--- config.mk ---
export PLATFORM = asap7
export DESIGN_NAME = memory_arbiter_flat
export DESIGN_NICKNAME = d
export VERILOG_FILES = /design/src/rtl/memory_arbiter_if.sv /design/src/rtl/memory_arbiter.sv /design/src/flat_wrapper.sv
export SDC_FILE = /design/constraint.sdc
export NUM_CORES = 1
export LEC_CHECK = 0
export BUFFER_PORTS_ARGS = -buffer_cell BUFx2_ASAP7_75t_R
export CORE_MARGIN = 1
export CORE_UTILIZATION = 30
export CORNER = TC
export DETAILED_ROUTE_END_ITERATION = 8
export HOLD_SLACK_MARGIN = 5.0
export PLACE_DENSITY_LB_ADDON = 0.15
export SLEW_MARGIN = 10
export SYNTH_ARGS = -nofsm -noshare
export SYNTH_HDL_FRONTEND = slang
export SYNTH_SLANG_ARGS = --single-unit
--- constraint.sdc ---
# times in ps, capacitances in fF
create_clock -name CLK -period 751 [get_ports CLK]
set_input_delay 75.1 -clock CLK [delete_from_list [all_inputs] [get_ports CLK]]
set_output_delay 75.1 -clock CLK [all_outputs]
set_load 5 [all_outputs]
--- src/rtl/memory_arbiter_if.sv ---
// Bundle of requester handshakes (fetch and data) and the single-port RAM
// signals shared by the unified-memory arbiter.
interface memory_arbiter_if #(
    parameter int ADDR_W = 32,
    parameter int DATA_W = 32
);
    logic              iREN;
    logic [ADDR_W-1:0] iaddr;
    logic              iwait;
    logic [DATA_W-1:0] iload;

    logic              dREN;
    logic              dWEN;
    logic              datomic;
    logic [ADDR_W-1:0] daddr;
    logic [DATA_W-1:0] dstore;
    logic              dwait;
    logic [DATA_W-1:0] dload;

    logic              ramREN;
    logic              ramWEN;
    logic [ADDR_W-1:0] ramaddr;
    logic [DATA_W-1:0] ramstore;
    logic [DATA_W-1:0] ramload;
    logic              ram_ack;

    // Arbiter side: serves the requesters and masters the RAM.
    modport slave (
        input  iREN, iaddr, dREN, dWEN, datomic, daddr, dstore, ramload, ram_ack,
        output iwait, iload, dwait, dload, ramREN, ramWEN, ramaddr, ramstore
    );

    // Environment side: requesters plus the RAM itself.
    modport master (
        output iREN, iaddr, dREN, dWEN, datomic, daddr, dstore, ramload, ram_ack,
        input  iwait, iload, dwait, dload, ramREN, ramWEN, ramaddr, ramstore
    );
endinterface

--- src/rtl/memory_arbiter.sv ---
// Serialises instruction fetch and data accesses onto one single-port RAM with
// data priority, a fetch fairness flag and the LL/SC link register.
module memory_arbiter #(
    parameter int ADDR_W = 32,
    parameter int DATA_W = 32
) (
    input logic             CLK,
    input logic             RST,
    memory_arbiter_if.slave bus
);
    typedef enum logic [1:0] {
        IDLE    = 2'd0,
        IFETCH  = 2'd1,
        DACCESS = 2'd2,
        SCFAIL  = 2'd3
    } state_t;

    state_t            state_r;
    state_t            state_next_s;
    logic [ADDR_W-1:0] addr_r;
    logic [ADDR_W-1:0] link_addr_r;
    logic [DATA_W-1:0] store_r;
    logic              wr_r;
    logic              atomic_r;
    logic              link_valid_r;
    logic              i_next_r;
    logic              d_pend_s;
    logic              sc_fail_s;
    logic              latch_i_s;
    logic              latch_d_s;
    logic              i_done_s;
    logic              d_done_s;

    // Next-state selection and request latching strobes
    always_comb begin
        d_pend_s     = bus.dREN | bus.dWEN;
        sc_fail_s    = bus.dWEN & bus.datomic & (~link_valid_r | (link_addr_r != bus.daddr));
        state_next_s = state_r;
        latch_i_s    = 1'b0;
        latch_d_s    = 1'b0;
        case (state_r)
            IDLE: begin
                // Data wins unless fetch is owed a turn after the previous data access.
                if (d_pend_s && !(bus.iREN && i_next_r)) begin
                    if (sc_fail_s) begin
                        state_next_s = SCFAIL;
                    end else begin
                        state_next_s = DACCESS;
                        latch_d_s    = 1'b1;
                    end
                end else if (bus.iREN) begin
                    state_next_s = IFETCH;
                    latch_i_s    = 1'b1;
                end else begin
                    state_next_s = IDLE;
                end
            end
            IFETCH, DACCESS: begin
                if (bus.ram_ack) begin
                    state_next_s = IDLE;
                end else begin
                    state_next_s = state_r;
                end
            end
            SCFAIL:  state_next_s = IDLE;
            default: state_next_s = IDLE;
        endcase
    end

    // State register, latched request and fetch fairness flag
    always_ff @(posedge CLK) begin
        if (RST) begin
            state_r  <= IDLE;
            addr_r   <= {ADDR_W{1'b0}};
            store_r  <= {DATA_W{1'b0}};
            wr_r     <= 1'b0;
            atomic_r <= 1'b0;
            i_next_r <= 1'b0;
        end else begin
            state_r <= state_next_s;
            if (latch_i_s) begin
                addr_r   <= bus.iaddr;
                store_r  <= {DATA_W{1'b0}};
                wr_r     <= 1'b0;
                atomic_r <= 1'b0;
            end else if (latch_d_s) begin
                addr_r   <= bus.daddr;
                store_r  <= bus.dstore;
                wr_r     <= bus.dWEN;
                atomic_r <= bus.datomic;
            end
            if (state_r == IFETCH && bus.ram_ack) begin
                i_next_r <= 1'b0;
            end else if ((state_r == DACCESS && bus.ram_ack) || state_r == SCFAIL) begin
                i_next_r <= bus.iREN;
            end
        end
    end

    // LL/SC link, touched only when a data access completes at the RAM
    always_ff @(posedge CLK) begin
        if (RST) begin
            link_valid_r <= 1'b0;
            link_addr_r  <= {ADDR_W{1'b0}};
        end else if (state_r == DACCESS && bus.ram_ack) begin
            if (!wr_r && atomic_r) begin
                link_valid_r <= 1'b1;
                link_addr_r  <= addr_r;
            end else if (wr_r && (atomic_r || addr_r == link_addr_r)) begin
                link_valid_r <= 1'b0;
            end
        end
    end

    // RAM strobes follow the state; reset forces them low within the same cycle
    always_comb begin
        bus.ramREN   = 1'b0;
        bus.ramWEN   = 1'b0;
        bus.ramaddr  = {ADDR_W{1'b0}};
        bus.ramstore = {DATA_W{1'b0}};
        if (!RST && state_r == IFETCH) begin
            bus.ramREN  = 1'b1;
            bus.ramaddr = addr_r;
        end else if (!RST && state_r == DACCESS) begin
            bus.ramREN   = ~wr_r;
            bus.ramWEN   = wr_r;
            bus.ramaddr  = addr_r;
            bus.ramstore = wr_r ? store_r : {DATA_W{1'b0}};
        end else begin
            bus.ramREN = 1'b0;
            bus.ramWEN = 1'b0;
        end
    end

    // Requester handshakes; a stray ram_ack outside an access state is ignored
    always_comb begin
        i_done_s  = !RST && state_r == IFETCH && bus.ram_ack;
        d_done_s  = !RST && ((state_r == DACCESS && bus.ram_ack) || state_r == SCFAIL);
        bus.iwait = bus.iREN & ~i_done_s;
        bus.iload = (bus.iREN && i_done_s) ? bus.ramload : {DATA_W{1'b0}};
        bus.dwait = d_pend_s & ~d_done_s;
        if (d_pend_s && d_done_s && state_r == DACCESS) begin
            bus.dload = wr_r ? {{(DATA_W-1){1'b0}}, atomic_r} : bus.ramload;
        end else begin
            bus.dload = {DATA_W{1'b0}};
        end
    end
endmodule

--- src/flat_wrapper.sv ---
// flat-port wrapper written by rule: the top's interface ports become plain ports
module memory_arbiter_flat 
#(
    parameter int ADDR_W = 32,
    parameter int DATA_W = 32
)
  (CLK, RST, bus_iREN, bus_iaddr, bus_dREN, bus_dWEN, bus_datomic, bus_daddr, bus_dstore, bus_ramload, bus_ram_ack, bus_iwait, bus_iload, bus_dwait, bus_dload, bus_ramREN, bus_ramWEN, bus_ramaddr, bus_ramstore);
  memory_arbiter_if #(.ADDR_W(ADDR_W), .DATA_W(DATA_W)) bus_i ();
  input logic CLK;
  input logic RST;
  input wire logic [$bits(bus_i.iREN)-1:0] bus_iREN;
  input wire logic [$bits(bus_i.iaddr)-1:0] bus_iaddr;
  input wire logic [$bits(bus_i.dREN)-1:0] bus_dREN;
  input wire logic [$bits(bus_i.dWEN)-1:0] bus_dWEN;
  input wire logic [$bits(bus_i.datomic)-1:0] bus_datomic;
  input wire logic [$bits(bus_i.daddr)-1:0] bus_daddr;
  input wire logic [$bits(bus_i.dstore)-1:0] bus_dstore;
  input wire logic [$bits(bus_i.ramload)-1:0] bus_ramload;
  input wire logic [$bits(bus_i.ram_ack)-1:0] bus_ram_ack;
  output wire logic [$bits(bus_i.iwait)-1:0] bus_iwait;
  output wire logic [$bits(bus_i.iload)-1:0] bus_iload;
  output wire logic [$bits(bus_i.dwait)-1:0] bus_dwait;
  output wire logic [$bits(bus_i.dload)-1:0] bus_dload;
  output wire logic [$bits(bus_i.ramREN)-1:0] bus_ramREN;
  output wire logic [$bits(bus_i.ramWEN)-1:0] bus_ramWEN;
  output wire logic [$bits(bus_i.ramaddr)-1:0] bus_ramaddr;
  output wire logic [$bits(bus_i.ramstore)-1:0] bus_ramstore;
  assign bus_i.iREN = bus_iREN;
  assign bus_i.iaddr = bus_iaddr;
  assign bus_i.dREN = bus_dREN;
  assign bus_i.dWEN = bus_dWEN;
  assign bus_i.datomic = bus_datomic;
  assign bus_i.daddr = bus_daddr;
  assign bus_i.dstore = bus_dstore;
  assign bus_i.ramload = bus_ramload;
  assign bus_i.ram_ack = bus_ram_ack;
  assign bus_iwait = bus_i.iwait;
  assign bus_iload = bus_i.iload;
  assign bus_dwait = bus_i.dwait;
  assign bus_dload = bus_i.dload;
  assign bus_ramREN = bus_i.ramREN;
  assign bus_ramWEN = bus_i.ramWEN;
  assign bus_ramaddr = bus_i.ramaddr;
  assign bus_ramstore = bus_i.ramstore;
  memory_arbiter #(.ADDR_W(ADDR_W), .DATA_W(DATA_W)) u_core (.CLK(CLK), .RST(RST), .bus(bus_i));
endmodule
==> impl_metrics.ini, run 1 <==
[outcome]
status = complete, no violations

[yosys]
postSynth.asyncResetShare_pct = 0
yosys-top-cells-area = DFFHQNx1, OA211x2, AO211x2, AND2x2, NOR2x1
ys_seq_area_share_pct = 29.0
ys_top_cells_by_count = DFFHQNx1, AND2x2, INVx1
postSynthAreaPerCell_um2 = 0.130
synth_fa_ha_area_share_pct = 0
ys_ff_latch = 102
yosysTopAreaCell = DFFHQNx1
synthDistinctLibCells = 38
synth_area_um2 = 103
ys_warn_count = 1
synth_nets = 924
yosys.area_share.simple_pct = 26.4
synth_comb_area_leader = compound AO/OA/AOI/OAI gates
synth_most_common_cell = DFFHQNx1
synth-xor-area-share_pct = 6.06
synth_compound_area_share_pct = 29.5
syn-instance-count = 789
yosysTopAreaCellShare_pct = 29.0
synth_flop_cell = DFFHQNx1

[clocking]
clk_latency_ps = 74
cts.sink_count = 102
hold_buffers = 0
cts_max_level = 3
cts_resized = 0
path_clk_slew_ps = 43
cts_setup_buffers = 0
cts_tree = done
numCtsBuffers = 9
clockRootBuffer = BUFx4
clockBufferDepth = 2

[drt]
drc = 0
ant_nets = 0
dr.pass1.iters = 4
num_vias = 8130
drtIter0Drc = 206
post_drt_wl_per_cell_um = 2.64
vias_per_cell = 7.13
wl_um = 3010

[timing]
drv_slew = 0
hold_viol_final = 0
final.setup.tns_ps = 0
fmax_mhz = 2060
period_share_pct = 64.6
rsz0062_at_grt = false
setup_violations = 0
whs_ps = 21.1
fin_worst_skew_ps = 7.58
post-route-min-period_ps = 485
tightest_slew_ps = 250
relSlewSlack_pct = 22.0
setup_ws_ps = 266

[critical_path]
endpoint_kind = output pin
required_ps = 676
path_class = flop to output pin
worstSetupStartpointType = flop
cp.arrival_ps = 410
cp_max_fo = 32

[global_routing]
grt-ovfl-total = 0
grt_pass1_vias = 7722
grt_max_degree = 71
track_usage_pct = 8.48
grt_first_pass_wirelength_um = 4400

[power]
irDropWorstVdd_mv = 0.967
powerDensity_mw_per_mm2 = 3580
clock_power_share_pct = 24.2
p_sw_share_pct = 36.9
p_seq_share_pct = 46.2
power_mw = 0.442
p_comb_share_pct = 29.6
p_int_mw = 0.279
power_switching_mw = 0.163
power_leakage_nw = 110

[die]
coreArea_um2 = 339
fp.dieW_um = 20.5
die_h_um = 20.5
io_pins = 267
num_rows = 68
initial_utilization_pct = 30.3
dieArea_um2 = 420

[place]
dp_slack_ps = 283
gp_congestion = 0.574
place_hpwl_um = 2200
io_buffer_count = 266
dp.cells = 1124

[flow_run]
max-cap-violations = 0

[final_layout]
final_layout_size_suffix_gt1_share_pct = 52.1
layout.nets = 1134
antennaDiodeCount = 0
area_growth_pct = 20.4
fill_cells = 1732
instances_no_fill = 1140

[min_path]
hold_class = primary input to flop
[flip-flops by register name, indices dropped and copies added, names as in the netlist]
register             cells
u_core.addr_r           32
u_core.atomic_r          1
u_core.i_next_r          1
u_core.link_addr_r      32
u_core.link_valid_r      1
u_core.state_r           2
u_core.store_r          32
u_core.wr_r              1
[worst max-delay path, cell delays in order, from the launching register on]
cell	delay [ps]
DFFHQNx1	68
INVx1	23
OR2x2	32
OR3x1	35
NOR2x1	90
AND2x2	46
BUFx2	29
[worst paths after layout]
kind	start	end	slack (ps)	depth (start not counted)
worst max-delay path	u_core.state_r[1]	bus_iload[27]	266	6
worst max register to register	u_core.state_r[0]	u_core.addr_r[23]	307	5
worst min-delay path	bus_iaddr[6]	u_core.addr_r[6]	21	2
worst min register to register	u_core.store_r[31]	u_core.store_r[31]	79	2
[final cells by class]
class | instances | area [um^2] | area share (%)
inverter | 73 | 3.21 | 2.59
multi-input combinational | 540 | 63.6 | 51.4
clock buffer | 9 | 0.919 | 0.743
sequential | 102 | 29.7 | 24.1
tap | 136 | 3.97 | 3.21
clock inverter | 7 | 2.22 | 1.79
timing repair buffer | 273 | 20.0 | 16.2
[cell usage in the layout (no fill, tap or decap), types with 3 or more instances in the layout]
master,netlist,final
AO211x2,32,32
BUFx2,61,266
NAND2x1,46,46
XNOR2x2,7,7
AO221x2,6,6
OAI22x1,5,5
DFFHQNx1,102,102
OR2x2,8,8
OR4x1,13,13
OR5x1,3,3
CKINVDCx10,0,3
AO221x1,28,28
AND4x1,6,6
INVx1,73,72
OA21x2,9,9
BUFx4,0,9
XOR2x2,22,22
OA211x2,67,67
XNOR2x1,9,9
AND3x1,38,38
OR3x1,39,39
AND2x2,75,75
NOR2x1,71,71
BUFx3,5,7
AO22x1,6,6
AOI211x1,32,32
[through the flow]
step / instance area, um^2 / utilization (%)
after global placement: 121 / 35.5
after detailed placement: 121 / 35.5
after global routing: 124 / 36.5
final: 124 / 36.5
after floorplan: 103 / -
after CTS: 124 / 36.5
[per-layer routing]
layer / vias to the layer above / wire length (um) / track usage, %
M7: - / 0 / 0
M3: 474 / 1350 / 16.2
M5: 0 / 111 / 2.32
M1: 3183 / - / -
M4: 113 / 286 / 2.72
M6: 0 / 0 / 0
M2: 4360 / 1260 / 20.1
[power by group through the flow]
stage	clock network [mW]	registers (mW)	logic [mW]
2_1_floorplan	0	0.209	0.108
3_3_place_gp	0	0.212	0.131
3_5_place_dp	0	0.212	0.132
4_1_cts	0.108	0.205	0.132
5_1_grt	0.113	0.206	0.138
6_report	0.107	0.204	0.131
[cell families after synthesis]
logic type | after synthesis
buf+inv | 147
xor+xnor | 38
compound gates | 199
flops | 102
simple gates | 303
Power figures use the tool's default switching activity.
==> run 2, diff against run 1 <==
==> constraint.sdc (replaced) <==
# times in ps, capacitances in fF
create_clock -name CLK -period 500 [get_ports CLK]
set_input_delay 50 -clock CLK [delete_from_list [all_inputs] [get_ports CLK]]
set_output_delay 50 -clock CLK [all_outputs]
set_load 5 [all_outputs]
==> impl_metrics.ini, run 2 (same netlist as run 1, synthesis figures left out) <==
[global_routing]
grt_pass1_vias = 8103
grt-ovfl-total = 0
track_usage_pct = 8.67
grt_max_degree = 70
grt_first_pass_wirelength_um = 4490

[critical_path]
crit_chain = INVx1 > OR2x2 > OR3x1 > NOR2x1 > AND2x2 > BUFx2
r2r_end = u_core.addr_r[16]
cp_max_fo = 32
cp.arrival_ps = 412
rr_worst_depth = 7
worstSetupStartpoint = u_core.state_r[1]
endpoint_kind = output pin
cp_slowest_cell = NOR2x1
path_class = flop to output pin
worstSetupStartpointType = flop
path_buf_inv = 2
required_ps = 450
cp_top_family = simple AND/OR/NAND/NOR gates
crit_cells = 6
critPathCapture = bus_iload[27]
max_stage_delay_ps = 90
reg2reg_slack_ps = 90
reg2reg_from = u_core.link_addr_r[27]

[min_path]
worstHoldStart = bus_daddr[15]
hold_class = primary input to flop

[timing]
fin_worst_skew_ps = 7.46
period_share_pct = 92.4
relSlewSlack_pct = 31.1
whs_ps = 12.4
final.setup.tns_ps = 0
drv_slew = 0
tightest_slew_ps = 220
post-route-min-period_ps = 462
hold_viol_final = 0
fmax_mhz = 2160
setup_violations = 0
rsz0062_at_grt = false

[drt]
post_drt_wl_per_cell_um = 2.63
drc = 0
wl_um = 3100
m4_wirelength_um = 290
wl_m3_um = 1450
ant_nets = 0
dr.max_layer_used = M5
vias_per_cell = 7.17
wl_m2_um = 1250
num_vias = 8464
dr.pass1.iters = 4
drtIter0Drc = 186

[power]
irDropWorstVdd_mv = 1.41
power_mw = 0.687
power_leakage_nw = 113
powerDensity_mw_per_mm2 = 5420

[final_layout]
final_common_cell = BUFx2
layout_common_cells = BUFx2, DFFHQNx1, AND2x2
layout.nets = 1174
area_growth_pct = 23.3
final_layout_size_suffix_gt1_share_pct = 53.9
reg_top3 = u_core.addr_r x32, u_core.link_addr_r x32, u_core.store_r x32
antennaDiodeCount = 0
instances_no_fill = 1180
fill_cells = 1707

[place]
dp.cells = 1131
place_hpwl_um = 2240
gp_congestion = 0.567
io_buffer_count = 266

[die]
io_pins = 267
num_rows = 68
fp.dieW_um = 20.5
dieArea_um2 = 420
initial_utilization_pct = 30.3
coreArea_um2 = 339
die_h_um = 20.5

[clocking]
cts_max_level = 3
cts_setup_buffers = 0
cts_tree = done
clk_latency_ps = 73
clockBufferDepth = 2
cts.sink_count = 102
path_clk_slew_ps = 39
clockRootBuffer = BUFx4
numCtsBuffers = 9

[outcome]
status = complete, no violations

[flow_run]
max-cap-violations = 0
-- run 2: worst min-delay path by stage --
stage / to / slack, ps / depth (start not counted)
2_1_floorplan: u_core.addr_r[0] / 64 / 1
3_3_place_gp: u_core.store_r[26] / 80 / 2
3_5_place_dp: u_core.store_r[31] / 80 / 2
4_1_cts: u_core.addr_r[15] / 10 / 3
5_1_grt: u_core.addr_r[15] / 9 / 3
6_report: u_core.addr_r[15] / 12 / 3
-- run 2: repair_timing --
action	CTS	global route
resized for setup	0	0
hold buffers	33	0
hold endpoints to repair	33	0
-- run 2: per-layer routing --
layer / global-route usage, % / up-vias
M1: - / 3264
M2: 19.6 / 4586
M3: 17.4 / 488
M4: 2.73 / 126
M5: 2.37 / 0
M6: 0 / 0
M7: 0 / -
-- run 2: area by class of cell --
class                   instances  area (um^2)  share of cell area [%]
clock buffers                  10         1.36                    1.07
well taps                     136         3.97                    3.13
inverters                      73         3.21                    2.53
flip-flops and latches        102         29.7                    23.5
repair buffers                313         23.1                    18.3
multi-input cells             540         63.6                    50.2
clock inverters                 6         1.60                    1.27
-- run 2: metrics by stage --
stage	util, %	area [um^2]	worst slack [ps]
after floorplan	-	103	167
after CTS	37.3	127	38.8
after detailed placement	35.8	121	103
after global routing	37.3	127	22.0
final	37.3	127	37.8
after global placement	35.8	121	107
-- run 2: worst min-delay path: stages --
cell and delay, ps:
BUFx2 17, AND3x1 15, AO221x1 22
-- run 2: report_power, final --
group | total, mW | switching, mW | internal (mW)
Sequential | 0.308 | 0.0286 | 0.279
Clock | 0.173 | 0.108 | 0.0653
Combinational | 0.206 | 0.108 | 0.0977
==> run 3, diff against run 2 <==
--- a/config.mk
+++ b/config.mk
@@ -12,6 +12,7 @@
 export DETAILED_ROUTE_END_ITERATION = 8
 export HOLD_SLACK_MARGIN = 5.0
 export PLACE_DENSITY_LB_ADDON = 0.15
+export REMOVE_ABC_BUFFERS = 1
 export SLEW_MARGIN = 10
 export SYNTH_ARGS = -nofsm -noshare
 export SYNTH_HDL_FRONTEND = slang
==> impl_metrics.ini, run 3 (same netlist as run 1, synthesis figures left out) <==
[outcome]
status = complete, no violations

[timing]
fmax_mhz = 2230
fin_worst_skew_ps = 6.80
setup_violations = 0
rsz0062_at_grt = false
hold_viol_final = 0
whs_ps = 11.2
drv_slew = 0
period_share_pct = 89.8
post-route-min-period_ps = 449
relSlewSlack_pct = 33.9
tightest_slew_ps = 212
setup_ws_ps = 51.0

[drt]
wl_m2_um = 1230
drtIter0Drc = 243
wl_m3_um = 1410
drc = 0
vias_per_cell = 7.19
post_drt_wl_per_cell_um = 2.58
num_vias = 8450
dr.pass1.iters = 4
m4_wirelength_um = 222
wl_um = 3030
ant_nets = 0

[clocking]
cts_resized = 0
cts_max_level = 3
clockRootBuffer = BUFx4
cts_setup_buffers = 0
cts_tree = done
cts.sink_count = 102
clk_latency_ps = 71
clockBufferDepth = 2
path_clk_slew_ps = 33
numCtsBuffers = 9

[final_layout]
antennaDiodeCount = 0
multiInputGateArea_um2 = 63.6
final_common_cell = BUFx2
area_growth_pct = 21.9
final_layout_size_suffix_gt1_share_pct = 53.7
fill_cells = 1748
regArea_um2 = 29.7
layout_common_cells = BUFx2, DFFHQNx1, AND2x2
reg_top3 = u_core.addr_r x32, u_core.link_addr_r x32, u_core.store_r x32
layout.nets = 1169

[global_routing]
grt-ovfl-total = 0
grt_pass1_vias = 8074
track_usage_pct = 8.56
grt_max_degree = 69
grt_first_pass_wirelength_um = 4460

[critical_path]
worstSetupStartpointType = flop
required_ps = 450
endpoint_kind = output pin
cp.arrival_ps = 399
cp_max_fo = 31
reg2reg_from = u_core.link_addr_r[1]
path_class = flop to output pin
worstSetupStartpoint = u_core.state_r[1]

[place]
dp_slack_ps = 107
io_buffer_count = 266
gp_congestion = 0.565
place_hpwl_um = 2180

[die]
initial_utilization_pct = 30.3
io_pins = 267
die_h_um = 20.5
coreArea_um2 = 339
fp.dieW_um = 20.5
num_rows = 68
dieArea_um2 = 420

[min_path]
worstHoldStart = bus_ram_ack
hold_class = primary input to flop

[flow_run]
max-cap-violations = 0

[power]
power_leakage_nw = 112
irDropWorstVdd_mv = 1.86
power_mw = 0.657
powerDensity_mw_per_mm2 = 5250
[run 3: cell types whose count changed in the layout (fill, tap and decap cells not counted)]
cell,previous run,this run
CKINVDCx5p33,0,1
CKINVDCx10,2,0
INVx8,0,2
CKINVDCx8,1,0
BUFx3,12,9
BUFx2,299,298
BUFx24,1,0
CKINVDCx11,1,0
INVx6,0,2
INVx5,2,1
BUFx4f,0,1
BUFx6f,2,1
[run 3: cell type report]
class                           instances  area share (%)
Clock buffer                           10           0.827
Clock inverter                          6           0.757
Inverter                               73            2.56
Multi-Input combinational cell        540            50.8
Sequential cell                       102            23.8
Tap cell                              136            3.17
Timing Repair Buffer                  308            18.1
[run 3: final timing paths]
kind / end / slack, ps / cells past startpoint
min reg2reg: u_core.store_r[31] / 79 / 2
min: u_core.state_r[0] / 11 / 3
max: bus_dload[1] / 51 / 5
max reg2reg: u_core.store_r[20] / 111 / 6
[run 3: stage by stage]
stage                     area, um^2  instances  setup TNS, ps  utilization (%)
final                            125       1175              0             36.9
after global routing             125       1175              0             36.9
after global placement           121       1127              0             35.6
after CTS                        125       1175              0             36.9
after floorplan                 96.5        715           -374                -
after detailed placement         121       1127              0             35.6
[run 3: power breakdown]
part	total [mW]	switching, mW	internal [mW]
clock network	0.146	0.100	0.0460
logic	0.203	0.107	0.0964
registers	0.308	0.0285	0.279
[run 3: per-layer routing]
| metal | track usage [%] | part of all wire [%] |
|---|---|---|
| M7 | 0 | 0 |
| M2 | 19.3 | 40 |
| M4 | 2.86 | 7.3 |
| M3 | 16.7 | 47 |
| M6 | 0 | 0 |
| M5 | 3.01 | 5.6 |
[run 3: repair_timing]
action,in CTS,in global routing
endpoints found under the hold margin,32,0
hold buffers,32,0
endpoints found under the setup margin,0,0
[run 3: worst max-delay path, stage by stage (launching register included)]
cell      delay [ps]
DFFHQNx1          66
INVx1             27
AND3x1            41
AND4x1           114
AND2x2            46
BUFx2             29
